This design was run with a modified .lib file in place of the original IHP SG13G2 PDK's. Gate delays, capacitances and power were changed (see the excerpt below), so these are not the results of the original IHP SG13G2. The PDK's .lef, .gds and wire RC files are unchanged.

File: src/rtl/dm_cache_ctrl.sv
// Direct-mapped, write-back, write-allocate data cache controller for the MEM stage.
// Optional hit/miss/writeback counters are compiled in with `define CACHE_STATS_EN.
module dm_cache_ctrl #(
  parameter int unsigned NUM_BLOCKS = 8
) (
  input  logic          clk,
  input  logic          rst,
  input  logic          proc_read,
  input  logic          proc_write,
  input  logic [29:0]   proc_addr,
  input  logic [31:0]   proc_wdata,
  output logic [31:0]   proc_rdata,
  output logic          proc_stall,
  output logic          mem_read,
  output logic          mem_write,
  output logic [27:0]   mem_addr,
  output logic [127:0]  mem_wdata,
  input  logic [127:0]  mem_rdata,
  input  logic          mem_ready
`ifdef CACHE_STATS_EN
  ,
  output logic [31:0]   stat_hits,
  output logic [31:0]   stat_misses,
  output logic [31:0]   stat_wbacks
`endif
);

  localparam int unsigned IDX = $clog2(NUM_BLOCKS);
  localparam int unsigned TAG = 28 - IDX;

  typedef enum logic [1:0] {COMPARE, WRITEBACK, ALLOCATE} state_e;

  state_e                state_q, state_d;
  logic [NUM_BLOCKS-1:0] valid_q, valid_d, dirty_q, dirty_d;
  logic [TAG-1:0]        tag_q  [NUM_BLOCKS];
  logic [TAG-1:0]        tag_d  [NUM_BLOCKS];
  logic [127:0]          data_q [NUM_BLOCKS];
  logic [127:0]          data_d [NUM_BLOCKS];
  logic                  mem_read_q, mem_read_d, mem_write_q, mem_write_d;
  logic [27:0]           mem_addr_q, mem_addr_d;
  logic [127:0]          mem_wdata_q, mem_wdata_d;

  logic [1:0]            req_off;
  logic [IDX-1:0]        req_idx;
  logic [TAG-1:0]        req_tag;
  logic                  req, hit;

  assign req_off = proc_addr[1:0];
  assign req_idx = proc_addr[IDX+1:2];
  assign req_tag = proc_addr[29:IDX+2];
  assign req     = proc_read | proc_write;
  assign hit     = valid_q[req_idx] && (tag_q[req_idx] == req_tag);

  assign mem_read  = mem_read_q;
  assign mem_write = mem_write_q;
  assign mem_addr  = mem_addr_q;
  assign mem_wdata = mem_wdata_q;

  // Core-facing handshake: stall and read data resolve in the request cycle
  always_comb begin
    proc_stall = 1'b0;
    proc_rdata = '0;
    if (!rst) begin
      if (state_q != COMPARE) begin
        proc_stall = 1'b1;
      end else if (req && !hit) begin
        proc_stall = 1'b1;
      end else if (proc_read && !proc_write && hit) begin
        proc_rdata = data_q[req_idx][{req_off, 5'd0} +: 32];
      end
    end
  end

`ifdef CACHE_STATS_EN
  logic        refill_q, refill_d;
  logic [31:0] stat_hits_q, stat_hits_d, stat_misses_q, stat_misses_d;
  logic [31:0] stat_wbacks_q, stat_wbacks_d;

  assign stat_hits   = stat_hits_q;
  assign stat_misses = stat_misses_q;
  assign stat_wbacks = stat_wbacks_q;

  // Saturating counters; the re-compare after a fill is not a fresh hit
  always_comb begin
    refill_d      = refill_q;
    stat_hits_d   = stat_hits_q;
    stat_misses_d = stat_misses_q;
    stat_wbacks_d = stat_wbacks_q;
    case (state_q)
      COMPARE: begin
        refill_d = 1'b0;
        if (req && hit && !refill_q && (stat_hits_q != '1)) stat_hits_d = stat_hits_q + 32'd1;
        if (req && !hit && (stat_misses_q != '1)) stat_misses_d = stat_misses_q + 32'd1;
      end
      WRITEBACK: begin
        if (mem_ready && (stat_wbacks_q != '1)) stat_wbacks_d = stat_wbacks_q + 32'd1;
      end
      ALLOCATE: begin
        if (mem_ready) refill_d = 1'b1;
      end
      default: ;
    endcase
  end

  always_ff @(posedge clk) begin
    if (rst) begin
      refill_q      <= 1'b0;
      stat_hits_q   <= '0;
      stat_misses_q <= '0;
      stat_wbacks_q <= '0;
    end else begin
      refill_q      <= refill_d;
      stat_hits_q   <= stat_hits_d;
      stat_misses_q <= stat_misses_d;
      stat_wbacks_q <= stat_wbacks_d;
    end
  end
`endif

  // Next-state, line update and memory-side request decode
  always_comb begin
    state_d     = state_q;
    valid_d     = valid_q;
    dirty_d     = dirty_q;
    tag_d       = tag_q;
    data_d      = data_q;
    mem_read_d  = mem_read_q;
    mem_write_d = mem_write_q;
    mem_addr_d  = mem_addr_q;
    mem_wdata_d = mem_wdata_q;
    case (state_q)
      COMPARE: begin
        if (req && hit) begin
          if (proc_write) begin
            data_d[req_idx][{req_off, 5'd0} +: 32] = proc_wdata;
            dirty_d[req_idx] = 1'b1;
          end
        end else if (req) begin
          if (valid_q[req_idx] && dirty_q[req_idx]) begin
            state_d     = WRITEBACK;
            mem_write_d = 1'b1;
            mem_addr_d  = {tag_q[req_idx], req_idx};
            mem_wdata_d = data_q[req_idx];
          end else begin
            state_d    = ALLOCATE;
            mem_read_d = 1'b1;
            mem_addr_d = {req_tag, req_idx};
          end
        end
      end
      WRITEBACK: begin
        if (mem_ready) begin
          state_d          = ALLOCATE;
          dirty_d[req_idx] = 1'b0;
          mem_write_d      = 1'b0;
          mem_wdata_d      = '0;
          mem_read_d       = 1'b1;
          mem_addr_d       = {req_tag, req_idx};
        end
      end
      ALLOCATE: begin
        if (mem_ready) begin
          state_d          = COMPARE;
          data_d[req_idx]  = mem_rdata;
          tag_d[req_idx]   = req_tag;
          valid_d[req_idx] = 1'b1;
          dirty_d[req_idx] = 1'b0;
          mem_read_d       = 1'b0;
          mem_addr_d       = '0;
        end
      end
      default: state_d = COMPARE;
    endcase
  end

  always_ff @(posedge clk) begin
    if (rst) begin
      state_q     <= COMPARE;
      valid_q     <= '0;
      dirty_q     <= '0;
      mem_read_q  <= 1'b0;
      mem_write_q <= 1'b0;
      mem_addr_q  <= '0;
      mem_wdata_q <= '0;
    end else begin
      state_q     <= state_d;
      valid_q     <= valid_d;
      dirty_q     <= dirty_d;
      mem_read_q  <= mem_read_d;
      mem_write_q <= mem_write_d;
      mem_addr_q  <= mem_addr_d;
      mem_wdata_q <= mem_wdata_d;
    end
  end

  // Tag and data arrays carry no reset; valid bits gate their use
  always_ff @(posedge clk) begin
    tag_q  <= tag_d;
    data_q <= data_d;
  end

endmodule

File: config.mk
export PLATFORM = ihp-sg13g2
export DESIGN_NAME = dm_cache_ctrl
export DESIGN_NICKNAME = d
export VERILOG_FILES = /design/src/rtl/dm_cache_ctrl.sv
export SDC_FILE = /design/constraint.sdc
export NUM_CORES = 2
export LEC_CHECK = 0
export ABC_AREA = 1
export BUFFER_PORTS_ARGS = -buffer_cell sg13g2_buf_2
export CORE_ASPECT_RATIO = 0.75
export CORE_MARGIN = 20
export CORE_UTILIZATION = 25
export CTS_CLUSTER_DIAMETER = 60
export CTS_CLUSTER_SIZE = 4
export DETAILED_ROUTE_END_ITERATION = 8
export LIB_FILES = /design/modified/sg13g2_stdcell_typ_1p20V_25C.lib
export SLEW_MARGIN = 20
export SYNTH_ARGS = -nofsm -noshare
export SYNTH_HDL_FRONTEND = slang
export SYNTH_SLANG_ARGS = --single-unit
File: constraint.sdc
create_clock -name clk -period 1.95 [get_ports clk]
set_clock_uncertainty 0.05 [all_clocks]
set_input_delay 0 -clock clk [delete_from_list [all_inputs] [get_ports clk]]
set_output_delay 0 -clock clk [all_outputs]
set_load 0.03 [all_outputs]
File: ihp-sg13g2_excerpts/config.mk
# From ihp-sg13g2/config.mk (excerpt)
# The design's config.mk overrides what is set with ?=.
export DONT_USE_CELLS += \
sg13g2_lgcp_1 \
sg13g2_sighold \
sg13g2_slgcp_1 \
sg13g2_dfrbp_2
export IO_PLACER_V ?= Metal2
export IO_PLACER_H ?= Metal3
export MIN_ROUTING_LAYER    ?= Metal2
export MAX_ROUTING_LAYER    ?= Metal5
File: ihp-sg13g2_excerpts/tech.lef
# From ihp-sg13g2/lef/sg13g2_tech.lef (excerpt)
LAYER Metal1
  TYPE ROUTING ;
  DIRECTION HORIZONTAL ;
  PITCH 0.42 ;
  WIDTH 0.16 ;
END Metal1
LAYER Metal2
  TYPE ROUTING ;
  DIRECTION VERTICAL ;
  PITCH 0.48 ;
  WIDTH 0.20 ;
END Metal2
LAYER Metal3
  TYPE ROUTING ;
  DIRECTION HORIZONTAL ;
  PITCH 0.42 ;
  WIDTH 0.20 ;
END Metal3
LAYER Metal4
  TYPE ROUTING ;
  DIRECTION VERTICAL ;
  PITCH 0.48 ;
  WIDTH 0.20 ;
END Metal4
LAYER Metal5
  TYPE ROUTING ;
  DIRECTION HORIZONTAL ;
  PITCH 0.42 ;
  WIDTH 0.20 ;
END Metal5
# From ihp-sg13g2/lef/sg13g2_stdcell.lef (excerpt)
SITE CoreSite
  CLASS CORE ;
  SIZE 0.48 BY 3.78 ;
END CoreSite
File: ihp-sg13g2_excerpts/setRC.tcl
# From ihp-sg13g2/setRC.tcl (excerpt)
# Resistance in kohm and capacitance in pF, per um of wire. Final timing uses extracted values instead.
set_layer_rc -layer Metal2 -resistance 2.53519E-03 -capacitance 1.69121E-04
set_layer_rc -layer Metal3 -resistance 1.54329E-03 -capacitance 1.82832E-04
set_layer_rc -layer Metal4 -resistance 6.31424E-04 -capacitance 1.66454E-04
set_layer_rc -layer Metal5 -resistance 6.84051E-04 -capacitance 8.57431E-05
set_wire_rc -signal -resistance 2.07259E-03 -capacitance 1.73072E-04
set_wire_rc -clock -resistance 2.48603E-03 -capacitance 1.44812E-04
File: ihp-sg13g2_excerpts/modified/cells.lib
/* modified .lib (not the original values) */
/* Excerpt of the modified library that the flow read. It holds, for a selection of cell families,
   the type with the most total area after synthesis. Some cells of the worst setup path after
   layout are included. Some of that path's arcs have their delay table, with only the index points
   near the path's slews and loads. Further tables are examples, with their first few index points
   only. Everything else is left out. */
/* /design/modified/sg13g2_stdcell_typ_1p20V_25C.lib (modified) */
library (sg13g2_stdcell_typ_1p20V_25C) {
  delay_model : table_lookup;
  capacitive_load_unit (1,pf);
  leakage_power_unit : "1pW";
  time_unit : "1ns";
  voltage_unit : "1V";
  nom_voltage : 1.2;
  power_lut_template (POWER_7x7ds1) {
    variable_1 : input_transition_time;
    variable_2 : total_output_net_capacitance;
  }
  lu_table_template (TIMING_DELAY_7x7ds1) {
    variable_1 : input_net_transition;
    variable_2 : total_output_net_capacitance;
  }
  power_lut_template (passive_POWER_7x1ds1) {
    variable_1 : input_transition_time;
  }
  cell (sg13g2_a21oi_2) {
    area : 14.5152;
    pin (Y) {
      direction : "output";
      function : "!((A1*A2)+B1)";
      timing () {
        related_pin : "A1";
        timing_sense : negative_unate;
        timing_type : combinational;
        cell_fall (TIMING_DELAY_7x7ds1) {
          index_1 ("0.0186, 0.0966");
          index_2 ("0.001, 0.0468, 0.078, 0.1296");
          values ( \
            "0.0234614, 0.0868589, 0.128586, 0.197298", \
            "0.0414205, 0.114179, 0.156206, 0.224988" \
          );
        }
      }
    }
    pin (A1) {
      direction : "input";
      capacitance : 0.00470856;
      rise_capacitance : 0.00466407;
      fall_capacitance : 0.00475305;
    }
    pin (A2) {
      direction : "input";
      capacitance : 0.00492503;
      rise_capacitance : 0.0049988;
      fall_capacitance : 0.00485125;
    }
    pin (B1) {
      direction : "input";
      capacitance : 0.00456849;
      rise_capacitance : 0.00468314;
      fall_capacitance : 0.00445383;
    }
  }
  cell (sg13g2_a22oi_1) {
    area : 10.8486;
    cell_leakage_power : 238.848;
    pin (Y) {
      direction : "output";
      function : "!((A1*A2)+(B1*B2))";
    }
    pin (A1) {
      direction : "input";
      capacitance : 0.00251392;
      rise_capacitance : 0.00249526;
      fall_capacitance : 0.00253259;
    }
    pin (A2) {
      direction : "input";
      capacitance : 0.00250751;
      rise_capacitance : 0.00254912;
      fall_capacitance : 0.00246591;
    }
    pin (B1) {
      direction : "input";
      capacitance : 0.00246067;
      rise_capacitance : 0.00257179;
      fall_capacitance : 0.00234957;
    }
    pin (B2) {
      direction : "input";
      capacitance : 0.00244247;
      rise_capacitance : 0.00249382;
      fall_capacitance : 0.00239112;
    }
  }
  cell (sg13g2_and2_1) {
    area : 9.072;
    cell_leakage_power : 339.897;
    pin (X) {
      direction : "output";
      function : "(A*B)";
      timing () {
        related_pin : "A";
        timing_sense : positive_unate;
        timing_type : combinational;
        cell_rise (TIMING_DELAY_7x7ds1) {
          index_1 ("0.0186, 0.0966, 0.174");
          index_2 ("0.001, 0.0234");
          values ( \
            "0.0411044, 0.0837508", \
            "0.0610621, 0.104312", \
            "0.0741588, 0.117921" \
          );
        }
      }
    }
    pin (A) {
      direction : "input";
      capacitance : 0.00261884;
      rise_capacitance : 0.0026207;
      fall_capacitance : 0.00261696;
    }
    pin (B) {
      direction : "input";
      capacitance : 0.0026122;
      rise_capacitance : 0.00266718;
      fall_capacitance : 0.00255722;
    }
  }
  cell (sg13g2_buf_16) {
    area : 45.36;
    cell_leakage_power : 2826.2;
    pin (X) {
      direction : "output";
      function : "A";
      internal_power () {
        related_pin : "A";
        rise_power (POWER_7x7ds1) {
          index_1 ("0.0186, 0.0966");
          index_2 ("0.001, 0.3744");
          values ( \
            "0.0805722, 0.0896635", \
            "0.0793053, 0.0856154" \
          );
        }
      }
    }
    pin (A) {
      direction : "input";
      capacitance : 0.0126169;
      rise_capacitance : 0.0128285;
      fall_capacitance : 0.0124054;
    }
  }
  cell (sg13g2_dfrbpq_1) {
    area : 48.9888;
    cell_leakage_power : 750.459;
    pin (Q) {
      direction : "output";
      function : "IQ";
      timing () {
        related_pin : "CLK";
        timing_sense : non_unate;
        timing_type : rising_edge;
        cell_rise (TIMING_DELAY_7x7ds1) {
          index_1 ("0.0186, 0.0966, 0.174");
          index_2 ("0.001, 0.0234, 0.039");
          values ( \
            "0.15006, 0.212694, 0.254277", \
            "0.186128, 0.249314, 0.291009", \
            "0.21077, 0.27384, 0.315524" \
          );
        }
      }
    }
    pin (CLK) {
      direction : "input";
      capacitance : 0.00304665;
      rise_capacitance : 0.00326629;
      fall_capacitance : 0.0027904;
      internal_power () {
        rise_power (passive_POWER_7x1ds1) {
          index_1 ("0.0186, 0.0966");
          values ( \
            "0.00718042, 0.00692933" \
          );
        }
      }
    }
    pin (D) {
      direction : "input";
      capacitance : 0.00156158;
      rise_capacitance : 0.00155048;
      fall_capacitance : 0.00157269;
    }
    pin (RESET_B) {
      direction : "input";
      capacitance : 0.00559533;
      rise_capacitance : 0.00560625;
      fall_capacitance : 0.00558622;
    }
    ff (IQ,IQN) {
      clear : "RESET_B'";
      clocked_on : "CLK";
      next_state : "D";
    }
  }
  cell (sg13g2_dlygate4sd3_1) {
    area : 16.3296;
    pin (X) {
      direction : "output";
      function : "A";
      timing () {
        related_pin : "A";
        timing_sense : positive_unate;
        timing_type : combinational;
        cell_rise (TIMING_DELAY_7x7ds1) {
          index_1 ("0.0186, 0.0966");
          index_2 ("0.001, 0.0234");
          values ( \
            "0.331249, 0.406037", \
            "0.370242, 0.445067" \
          );
        }
      }
    }
    pin (A) {
      direction : "input";
      capacitance : 0.00111129;
      rise_capacitance : 0.00109754;
      fall_capacitance : 0.00112506;
    }
  }
  cell (sg13g2_inv_1) {
    area : 5.4432;
    cell_leakage_power : 85.6844;
    pin (Y) {
      direction : "output";
      function : "!(A)";
      timing () {
        related_pin : "A";
        timing_sense : negative_unate;
        timing_type : combinational;
        cell_rise (TIMING_DELAY_7x7ds1) {
          index_1 ("0.0186, 0.0966");
          index_2 ("0.001, 0.0234");
          values ( \
            "0.0143953, 0.0594278", \
            "0.0278834, 0.0891653" \
          );
        }
      }
    }
    pin (A) {
      direction : "input";
      capacitance : 0.00212191;
      rise_capacitance : 0.00216021;
      fall_capacitance : 0.00208363;
    }
  }
  cell (sg13g2_nand2_1) {
    area : 7.2576;
    cell_leakage_power : 216.113;
    pin (Y) {
      direction : "output";
      function : "!(A*B)";
    }
    pin (A) {
      direction : "input";
      capacitance : 0.00251076;
      rise_capacitance : 0.00254705;
      fall_capacitance : 0.00247447;
    }
    pin (B) {
      direction : "input";
      capacitance : 0.00259096;
      rise_capacitance : 0.00269355;
      fall_capacitance : 0.00248837;
    }
  }
  cell (sg13g2_nand2_2) {
    area : 10.8864;
    pin (Y) {
      direction : "output";
      function : "!(A*B)";
      timing () {
        related_pin : "B";
        timing_sense : negative_unate;
        timing_type : combinational;
        cell_fall (TIMING_DELAY_7x7ds1) {
          index_1 ("0.0186, 0.0966, 0.174");
          index_2 ("0.001, 0.0468, 0.078");
          values ( \
            "0.0251548, 0.0998887, 0.149758", \
            "0.0430166, 0.127615, 0.178021", \
            "0.0530447, 0.151277, 0.203967" \
          );
        }
      }
    }
    pin (A) {
      direction : "input";
      capacitance : 0.00486471;
      rise_capacitance : 0.00494527;
      fall_capacitance : 0.00478416;
    }
    pin (B) {
      direction : "input";
      capacitance : 0.00497042;
      rise_capacitance : 0.00517851;
      fall_capacitance : 0.00476234;
    }
  }
  cell (sg13g2_nor2_2) {
    area : 10.8864;
    cell_leakage_power : 218.937;
    pin (Y) {
      direction : "output";
      function : "!(A+B)";
      timing () {
        related_pin : "A";
        timing_sense : negative_unate;
        timing_type : combinational;
        cell_fall (TIMING_DELAY_7x7ds1) {
          index_1 ("0.0186, 0.0966, 0.174");
          index_2 ("0.001, 0.0234");
          values ( \
            "0.0160785, 0.0345555", \
            "0.0332451, 0.0625369", \
            "0.0429005, 0.0814558" \
          );
        }
      }
      internal_power () {
        related_pin : "B";
        rise_power (POWER_7x7ds1) {
          index_1 ("0.0186, 0.0966");
          index_2 ("0.001, 0.0234, 0.039");
          values ( \
            "0.00417971, 0.00497469, 0.00507221", \
            "0.00413222, 0.00441531, 0.00452616" \
          );
        }
      }
    }
    pin (A) {
      direction : "input";
      capacitance : 0.00470069;
      rise_capacitance : 0.00466366;
      fall_capacitance : 0.00473772;
    }
    pin (B) {
      direction : "input";
      capacitance : 0.0045395;
      rise_capacitance : 0.00465841;
      fall_capacitance : 0.00442058;
    }
  }
  cell (sg13g2_o21ai_1) {
    area : 9.072;
    cell_leakage_power : 310.268;
    pin (Y) {
      direction : "output";
      function : "!((A1+A2)*B1)";
      timing () {
        related_pin : "A1";
        timing_sense : negative_unate;
        timing_type : combinational;
        cell_rise (TIMING_DELAY_7x7ds1) {
          index_1 ("0.0186, 0.0966");
          index_2 ("0.001, 0.0234, 0.039");
          values ( \
            "0.0668415, 0.223627, 0.330984", \
            "0.0953483, 0.256032, 0.363672" \
          );
        }
      }
    }
    pin (A1) {
      direction : "input";
      capacitance : 0.00249495;
      rise_capacitance : 0.00256349;
      fall_capacitance : 0.0024264;
    }
    pin (A2) {
      direction : "input";
      capacitance : 0.00247204;
      rise_capacitance : 0.00261038;
      fall_capacitance : 0.00233371;
    }
    pin (B1) {
      direction : "input";
      capacitance : 0.00237513;
      rise_capacitance : 0.00244172;
      fall_capacitance : 0.00230853;
    }
  }
  cell (sg13g2_tiehi) {
    area : 7.2576;
    cell_leakage_power : 136.455;
    pin (L_HI) {
      direction : "output";
      function : "1";
    }
  }
  cell (sg13g2_xnor2_1) {
    area : 14.5152;
    cell_leakage_power : 260.988;
    pin (Y) {
      direction : "output";
      function : "!(A^B)";
      timing () {
        related_pin : "A";
        timing_sense : non_unate;
        timing_type : combinational;
        cell_rise (TIMING_DELAY_7x7ds1) {
          index_1 ("0.0186, 0.0966, 0.174");
          index_2 ("0.001, 0.0234, 0.039");
          values ( \
            "0.0380773, 0.13049, 0.193443", \
            "0.0573565, 0.153008, 0.216215", \
            "0.069333, 0.172457, 0.23621" \
          );
        }
      }
    }
    pin (A) {
      direction : "input";
      capacitance : 0.00567801;
      rise_capacitance : 0.00571153;
      fall_capacitance : 0.00564449;
    }
    pin (B) {
      direction : "input";
      capacitance : 0.00513919;
      rise_capacitance : 0.00516071;
      fall_capacitance : 0.00511768;
    }
  }
}
(results with the modified .lib)
Word-level counts from Yosys, hierarchy flattened

Index checks and enable logic that the tools add are counted.

Output and inout port bits: 191
Logic and storage cells: 136
Bits in registers: 1,400

Reductions and logical operators: 24
Order comparisons: 4
Shift operators: 3
Multiplexer cells: 63
Bitwise logic cells: 6
Equality and inequality tests: 12
Add/sub/neg operators: 1

Operator list:

| kind                                                    | number |
|---|---|
| 2-to-1 mux 1024 bit                                     | 3 |
| bitwise mux 1024 bit                                    | 2 |
| case mux 1024 bit (2 select lines)                      | 1 |
| 2-to-1 mux 128 bit                                      | 8 |
| demux 128 bit (select 3 bit)                            | 2 |
| binary-select mux 128 bit (select 3 bit)                | 1 |
| case mux 128 bit (2 select lines)                       | 1 |
| bitwise mux 200 bit                                     | 1 |
| 2-to-1 mux 28 bit                                       | 5 |
| 2-to-1 mux 32 bit                                       | 4 |
| variable shift 32 x 9 -> 128 bit (first input constant) | 1 |
| indexed part select 128 x 8 -> 32 bit                   | 1 |
| indexed part select 32 x 9 -> 128 bit                   | 1 |
| case mux 28 bit (3 select lines)                        | 1 |
| binary-select mux 25 bit (select 3 bit)                 | 1 |
| demux 25 bit (select 3 bit)                             | 1 |
| 2-to-1 mux 25 bit                                       | 3 |
| equality test 25 bit                                    | 1 |
| 2-to-1 mux 8 bit                                        | 3 |
| != test 2 bit (second input constant)                   | 8 |
| bitwise OR 8 bit                                        | 2 |
| case mux 8 bit (2 select lines)                         | 1 |
| 2-to-1 mux 1 bit                                        | 14 |
| AND reduction 4 bit                                     | 3 |
| 27 further kinds                                        | 44 |

Depth between registers and ports, before layout

Depth in word-level cells: 11
Mapped depth: 27
Gate-level depth less buffers: 20

Worst setup path after synthesis

Ideal clock, no wire load.

Kind: input-to-reg
Start: in proc_addr[3]
End: reg data_q[1005] in the netlist's numbering
Stages: 24
Data required time: 1.790 ns
Arrival: 1.175 ns
Library setup time: 0.110 ns
Slack: 0.614 ns
Path through: buf_8 -> buf_16 -> nand2_2 -> nor2_2 -> buf_16 -> buf_16 -> nand2_2 -> nand2_2 -> nor2_2 -> a21oi_2 -> nand2_1 -> nor2_2 -> nand2_2 -> nor2b_2 -> nand2_2 -> nor2_2 -> a21oi_2 -> buf_16 -> buf_16 -> nor3_2 -> buf_8 -> buf_16 -> nor2_2 -> nor2_2

Cells in the longest elaborated chain, start to end: 9

RTL lines:

| what                                                                                       | line         | source |
|---|---|---|
| start, declared                                                                            | 10           | `input logic [29:0] proc_addr,` |
| inverter 3 -> 4 bit (not written as such)                                                  | 52, 135, 164 |  |
| binary-select mux 25 bit (select 3 bit), or another cell as far along                      | 52           | `assign hit = valid_q[req_idx] && (tag_q[req_idx] == req_tag);` |
| 2-to-1 mux 25 bit (not written as such) / logical AND 1 bit (equally long branches)        | 52, 135, 164 |  |
| 2-to-1 mux 25 bit (not written as such) / 2-to-1 mux 128 bit (equally long branches)       | 52, 135      |  |
| equality test 25 bit / demux 128 bit (select 3 bit) (equally long branches)                | 52, 135      |  |
| logical AND 1 bit / bitwise mux 1024 bit (equally long branches)                           | 52, 135      |  |
| logical AND 1 bit / 2-to-1 mux 1024 bit (equally long branches)                            | 133, 134     |  |
| != test 2 bit (no line) / 2-to-1 mux 1024 bit (equally long branches)                      | n/a          |  |
| AND reduction 4 bit (no line) / case mux 1024 bit (2 select lines) (equally long branches) | n/a          |  |
| end signal, assigned                                                                       | 199          | `data_q <= data_d;` |
| end, declared                                                                              | 37           | `logic [127:0] data_q [NUM_BLOCKS];` |

Several ways; a longest one is shown, not always the timed one. The select of a mux whose other input is x is not followed.
A chain may end at the register's enable or synchronous reset.

Final worst setup path

Start: in proc_addr[3]
End: reg data_q[437] in the netlist's numbering

The elaborated chain is that of the path after synthesis.

Use of the excerpt's cells after synthesis

Instances and area:

| cell             | number | area of all instances (um^2) |
|---|---|---|
| dfrbpq_1         | 1,400  | 68,584.3 |
| nor2_2           | 2,422  | 26,366.9 |
| buf_16           | 189    | 8,573.0 |
| a22oi_1          | 555    | 6,021.0 |
| nand2_1          | 764    | 5,544.8 |
| o21ai_1          | 175    | 1,587.6 |
| inv_1            | 196    | 1,066.9 |
| nand2_2          | 68     | 740.3 |
| and2_1           | 35     | 317.5 |
| a21oi_2          | 13     | 188.7 |
| xnor2_1          | 1      | 14.5 |
| tiehi            | 1      | 7.3 |
| other types (23) | 2,451  | 26,644.5 |
| total            | 8,270  | 145,657.2 |

Worst setup path after layout, arc by arc

With extracted wires. A load is pins plus wire; the timer also models wire resistance, so a delay can differ from the table's value at that load.

Kind: input-to-reg
Arrival at the input port: 0.0000 ns

Arcs:

| cell          | pins    | edges        | wire delay to the input (ns) | input slew (ns) | load (pF) | cell delay (ns) |
|---|---|---|---|---|---|---|
| buf_2         | A -> X  | fall -> fall | 0.0000                       | 0.0001          | 0.0414    | 0.1006 |
| buf_2         | A -> X  | fall -> fall | 0.0025                       | 0.0728          | 0.0281    | 0.1181 |
| nor3_2        | A -> Y  | fall -> rise | 0.0002                       | 0.0535          | 0.0319    | 0.1492 |
| buf_2         | A -> X  | rise -> rise | 0.0002                       | 0.1548          | 0.0529    | 0.1832 |
| buf_1         | A -> X  | rise -> rise | 0.0032                       | 0.1104          | 0.0064    | 0.0986 |
| nand2_1       | A -> Y  | rise -> fall | 0.0000                       | 0.0365          | 0.0029    | 0.0329 |
| nand2_1       | B -> Y  | fall -> rise | 0.0000                       | 0.0240          | 0.0067    | 0.0335 |
| nor2_2        | B -> Y  | rise -> fall | 0.0001                       | 0.0322          | 0.0138    | 0.0278 |
| buf_1         | A -> X  | fall -> fall | 0.0002                       | 0.0225          | 0.0037    | 0.0586 |
| nand3_1       | B -> Y  | fall -> rise | 0.0000                       | 0.0209          | 0.0156    | 0.0540 |
| nand2_1       | B -> Y  | rise -> fall | 0.0004                       | 0.0624          | 0.0057    | 0.0525 |
| nor2_2        | B -> Y  | fall -> rise | 0.0000                       | 0.0379          | 0.0102    | 0.0444 |
| nand2_2       | A -> Y  | rise -> fall | 0.0001                       | 0.0410          | 0.0067    | 0.0352 |
| nor2b_2       | A -> Y  | fall -> rise | 0.0001                       | 0.0265          | 0.0094    | 0.0394 |
| nand2_2       | B -> Y  | rise -> fall | 0.0001                       | 0.0378          | 0.0062    | 0.0382 |
| nor2_2        | A -> Y  | fall -> rise | 0.0000                       | 0.0258          | 0.0290    | 0.0846 |
| a21oi_2       | A1 -> Y | rise -> fall | 0.0013                       | 0.0904          | 0.0524    | 0.1176 |
| buf_2         | A -> X  | fall -> fall | 0.0037                       | 0.1087          | 0.0363    | 0.1427 |
| buf_2         | A -> X  | fall -> fall | 0.0012                       | 0.0667          | 0.0585    | 0.1517 |
| buf_1         | A -> X  | fall -> fall | 0.0022                       | 0.0947          | 0.0310    | 0.1518 |
| nor4_2        | D -> Y  | fall -> rise | 0.0001                       | 0.0979          | 0.0042    | 0.0725 |
| dlygate4sd3_1 | A -> X  | rise -> rise | 0.0000                       | 0.0730          | 0.0052    | 0.3724 |
| nor2_2        | A -> Y  | rise -> fall | 0.0000                       | 0.0404          | 0.0071    | 0.0267 |

Arrival: 2.2021 ns
Data required time: 2.2116 ns
Slack: 0.0095 ns

(results with the modified .lib)
==> flow_summary.ini <==
[status]
status = finished with violations
violations = fanout limit

[place]
place_hpwl_um = 347000
dp.cells = 10800
io_buffer_count = 385
gp_congestion = 0.497
placed_area_mm2 = 0.156

[setup_path]
worstSetupPathType = in -> reg
slowest_stage = dlygate4sd3_1
path_buf_inv = 9
reg2regPathDepth = 18
cpMostUsedCell = buf_2
cp-end-kind = register
crit_chain = buf_2 > buf_2 > nor3_2 > buf_2 > buf_1 > nand2_1 > nand2_1 > nor2_2 > buf_1 > nand3_1 > nand2_1 > nor2_2 > nand2_2 > nor2b_2 > nand2_2 > nor2_2 > a21oi_2 > buf_2 > buf_2 > buf_1 > nor4_2 > dlygate4sd3_1 > nor2_2
critPathTopFamily = buffers and inverters
cp.depth = 23
cp_data_arrival_time_ns = 2.20
required_ns = 2.21
cp-start-kind = input port
slowest_delay_ns = 0.37
crit_fanout = 8

[synthesis]
yosysSeqAreaShare_pct = 47.1
synthTopCellsByArea = dfrbpq_1, nor2_2, buf_16, a22oi_1, nand2_1
post-synth-top-count-cell = nor2_2
synth.cell_area_mm2 = 0.146
synthTopCellsByCount = nor2_2, dfrbpq_1, nand2_1
yosys_register_bits = 1400
ys.flop_type = dfrbpq_1
ys_warn_count = 1
synth_area_leader_cell = dfrbpq_1
syn_inst = 8270
syn_avg_cell_area_um2 = 17.6
yosys.cell_types.count = 35
synth_top_area_share_pct = 47.1

[power]
power_density_mw_per_mm2 = 582
netSwitchingPower_mw = 25.4
p_leak_nw = 59900
total_power_mw = 106
p_int_mw = 80.4
ir_drop_v = 0.0406
pwr-share-comb_pct = 16.3
sw_frac_of_total_pct = 24.0
sequentialPowerShare_pct = 35.9
p_clk_share_pct = 47.8

[timing]
drv_slew = 0
rsz0062_at_grt = true
slew-limit-headroom_pct = 62.2
drv_fanout = 1
fin_crit_ns = 1.94
fmax_ghz = 0.515
final.period_utilization_pct = 99.5
setup_tns_ns = 0
worstMarginPinSlew_ns = 0.949
setup-violations-final = 0
hold_violations = 0

[floorplan]
num_rows = 174
taps = 0
core_mm2 = 0.580
die_area_mm2 = 0.646
fp.dieH_um = 701
ios = 386
start_util_pct = 25.1
die_w_um = 921

[finish]
instances_no_fill = 11500
final_nets = 11700
syn_to_final_growth_pct = 25.0
final_area_mm2 = 0.182
fin_util_pct = 31.4
drive_above_1_share_pct = 38.0

[cts]
numCtsBuffers = 441
clk_pin_slew_ns = 0.02
cts_tree = done
clockBufferDepth = 4
htree_levels = 6
clk_latency_ns = 0.42
clock-sinks = 1400
cts_root_buf = buf_16

[global_routing]
grt_pass1_vias = 68400
grt_max_degree = 17
antenna_found_initial = 16
grt.overflow.total = 0
grt_pass1_wl_um = 599000
grtUsageTotal_pct = 8.34

[job]
cap_violations = 0

[routing]
drt-initial-drc-count = 4710
metal3WireLength_um = 199000
metal2_length_um = 207000
final_antenna_net_count = 0
dr.pass1.iters = 5
routedWlPerCell_um = 37.9
vias_per_cell = 5.91
drc_errors = 0
routed_wl_um = 437000
vias = 68200
metal4_length_um = 28900

[worst_hold_path]
hold_depth = 6
hold_class = in -> reg
## routing by layer
metal	share of wire (%)	up-vias	global-route usage, %
Metal4	6.6	63	0.761
Metal1	-	33600	-
Metal5	0.41	-	0.0455
Metal2	47	32200	18.8
Metal3	46	2369	14.2
## final timing paths
kind	start	to	slack [ns]
worst max-delay path	proc_addr[3]	data_q[437]$_DFFE_PP_	0.009
worst max register to register	tag_q[127]$_DFFE_PP_	data_q[437]$_DFFE_PP_	0.02
worst min-delay path	mem_rdata[104]	data_q[360]$_DFFE_PP_	0.05
worst min register to register	tag_q[196]$_DFFE_PP_	tag_q[196]$_DFFE_PP_	0.20
## placed cells by master (no fill, tap or decap), types with 230 or more instances in the layout
master,netlist,final
dfrbpq_1,1400,1396
buf_16,189,473
nand4_1,260,260
buf_1,414,1036
tiehi,1,1400
a21oi_1,314,311
nor4_2,230,230
nand2_1,764,759
buf_2,103,977
nor2_1,571,567
a22oi_1,555,555
nor2_2,2422,2426
## tightest hold or removal path, stage by stage
cell	delay [ns]
buf_2	0.05
inv_1	0.10
o21ai_1	0.09
buf_2	0.14
nor2_2	0.05
nor2_2	0.02
## area by class of cell
cell class	count	area (µm²)
fill	37600	398000
multi-input combinational	5779	59900
sequential	1400	68600
clock buffer	497	21600
antenna	8	43.5
tie	1400	10200
timing repair buffer	2244	20600
inverter	205	1160
## power by group through the flow
stage / Combinational (mW) / Sequential, mW / Clock (mW)
after floorplan: 11.2 / 36.7 / 0
after global placement: 16.1 / 37.9 / 0
after detailed placement: 16.4 / 38.1 / 0
after CTS: 16.9 / 38.0 / 50.4
after global routing: 18.8 / 38.7 / 51.8
final: 17.3 / 38.1 / 50.6
## registers in the layout (all words and copies together) (netlist names)
signal,cells
data_q,1024
dirty_q,8
mem_addr,28
mem_read,1
mem_wdata,128
mem_write,1
state_q,2
tag_q,200
valid_q,8
## kinds of logic (layout without fill, tap and decap cells)
| logic type | after synthesis | in the layout | share of synthesized area, % |
|---|---|---|---|
| flops | 1400 | 1400 | 47.1 |
| other cells | 1 | 1408 | 0.00498 |
| compound gates | 1113 | 1113 | 7.83 |
| buf+inv | 1090 | 2946 | 12.0 |
| simple gates | 4665 | 4665 | 33.1 |
| xor+xnor | 1 | 1 | 0.00997 |
## stage by stage
stage | setup slack, ns | hold slack [ns]
6_report | 0.00950 | 0.0541
3_5_place_dp | -0.297 | 0.168
2_1_floorplan | 0.614 | 0.101
5_1_grt | -0.145 | 0.00680
3_3_place_gp | -0.286 | 0.170
4_1_cts | -0.00222 | 0.00600
## repair_timing
item / CTS / global route
cloned: 0 / 0
setup endpoints to repair: 55 / 455
hold endpoints to repair: 984 / 14
pin swaps: 21 / 24
hold buffers: 163 / 2
setup buffers: 30 / 43
resized for setup: 66 / 137
Note: power is estimated with default switching activity, not from simulation.
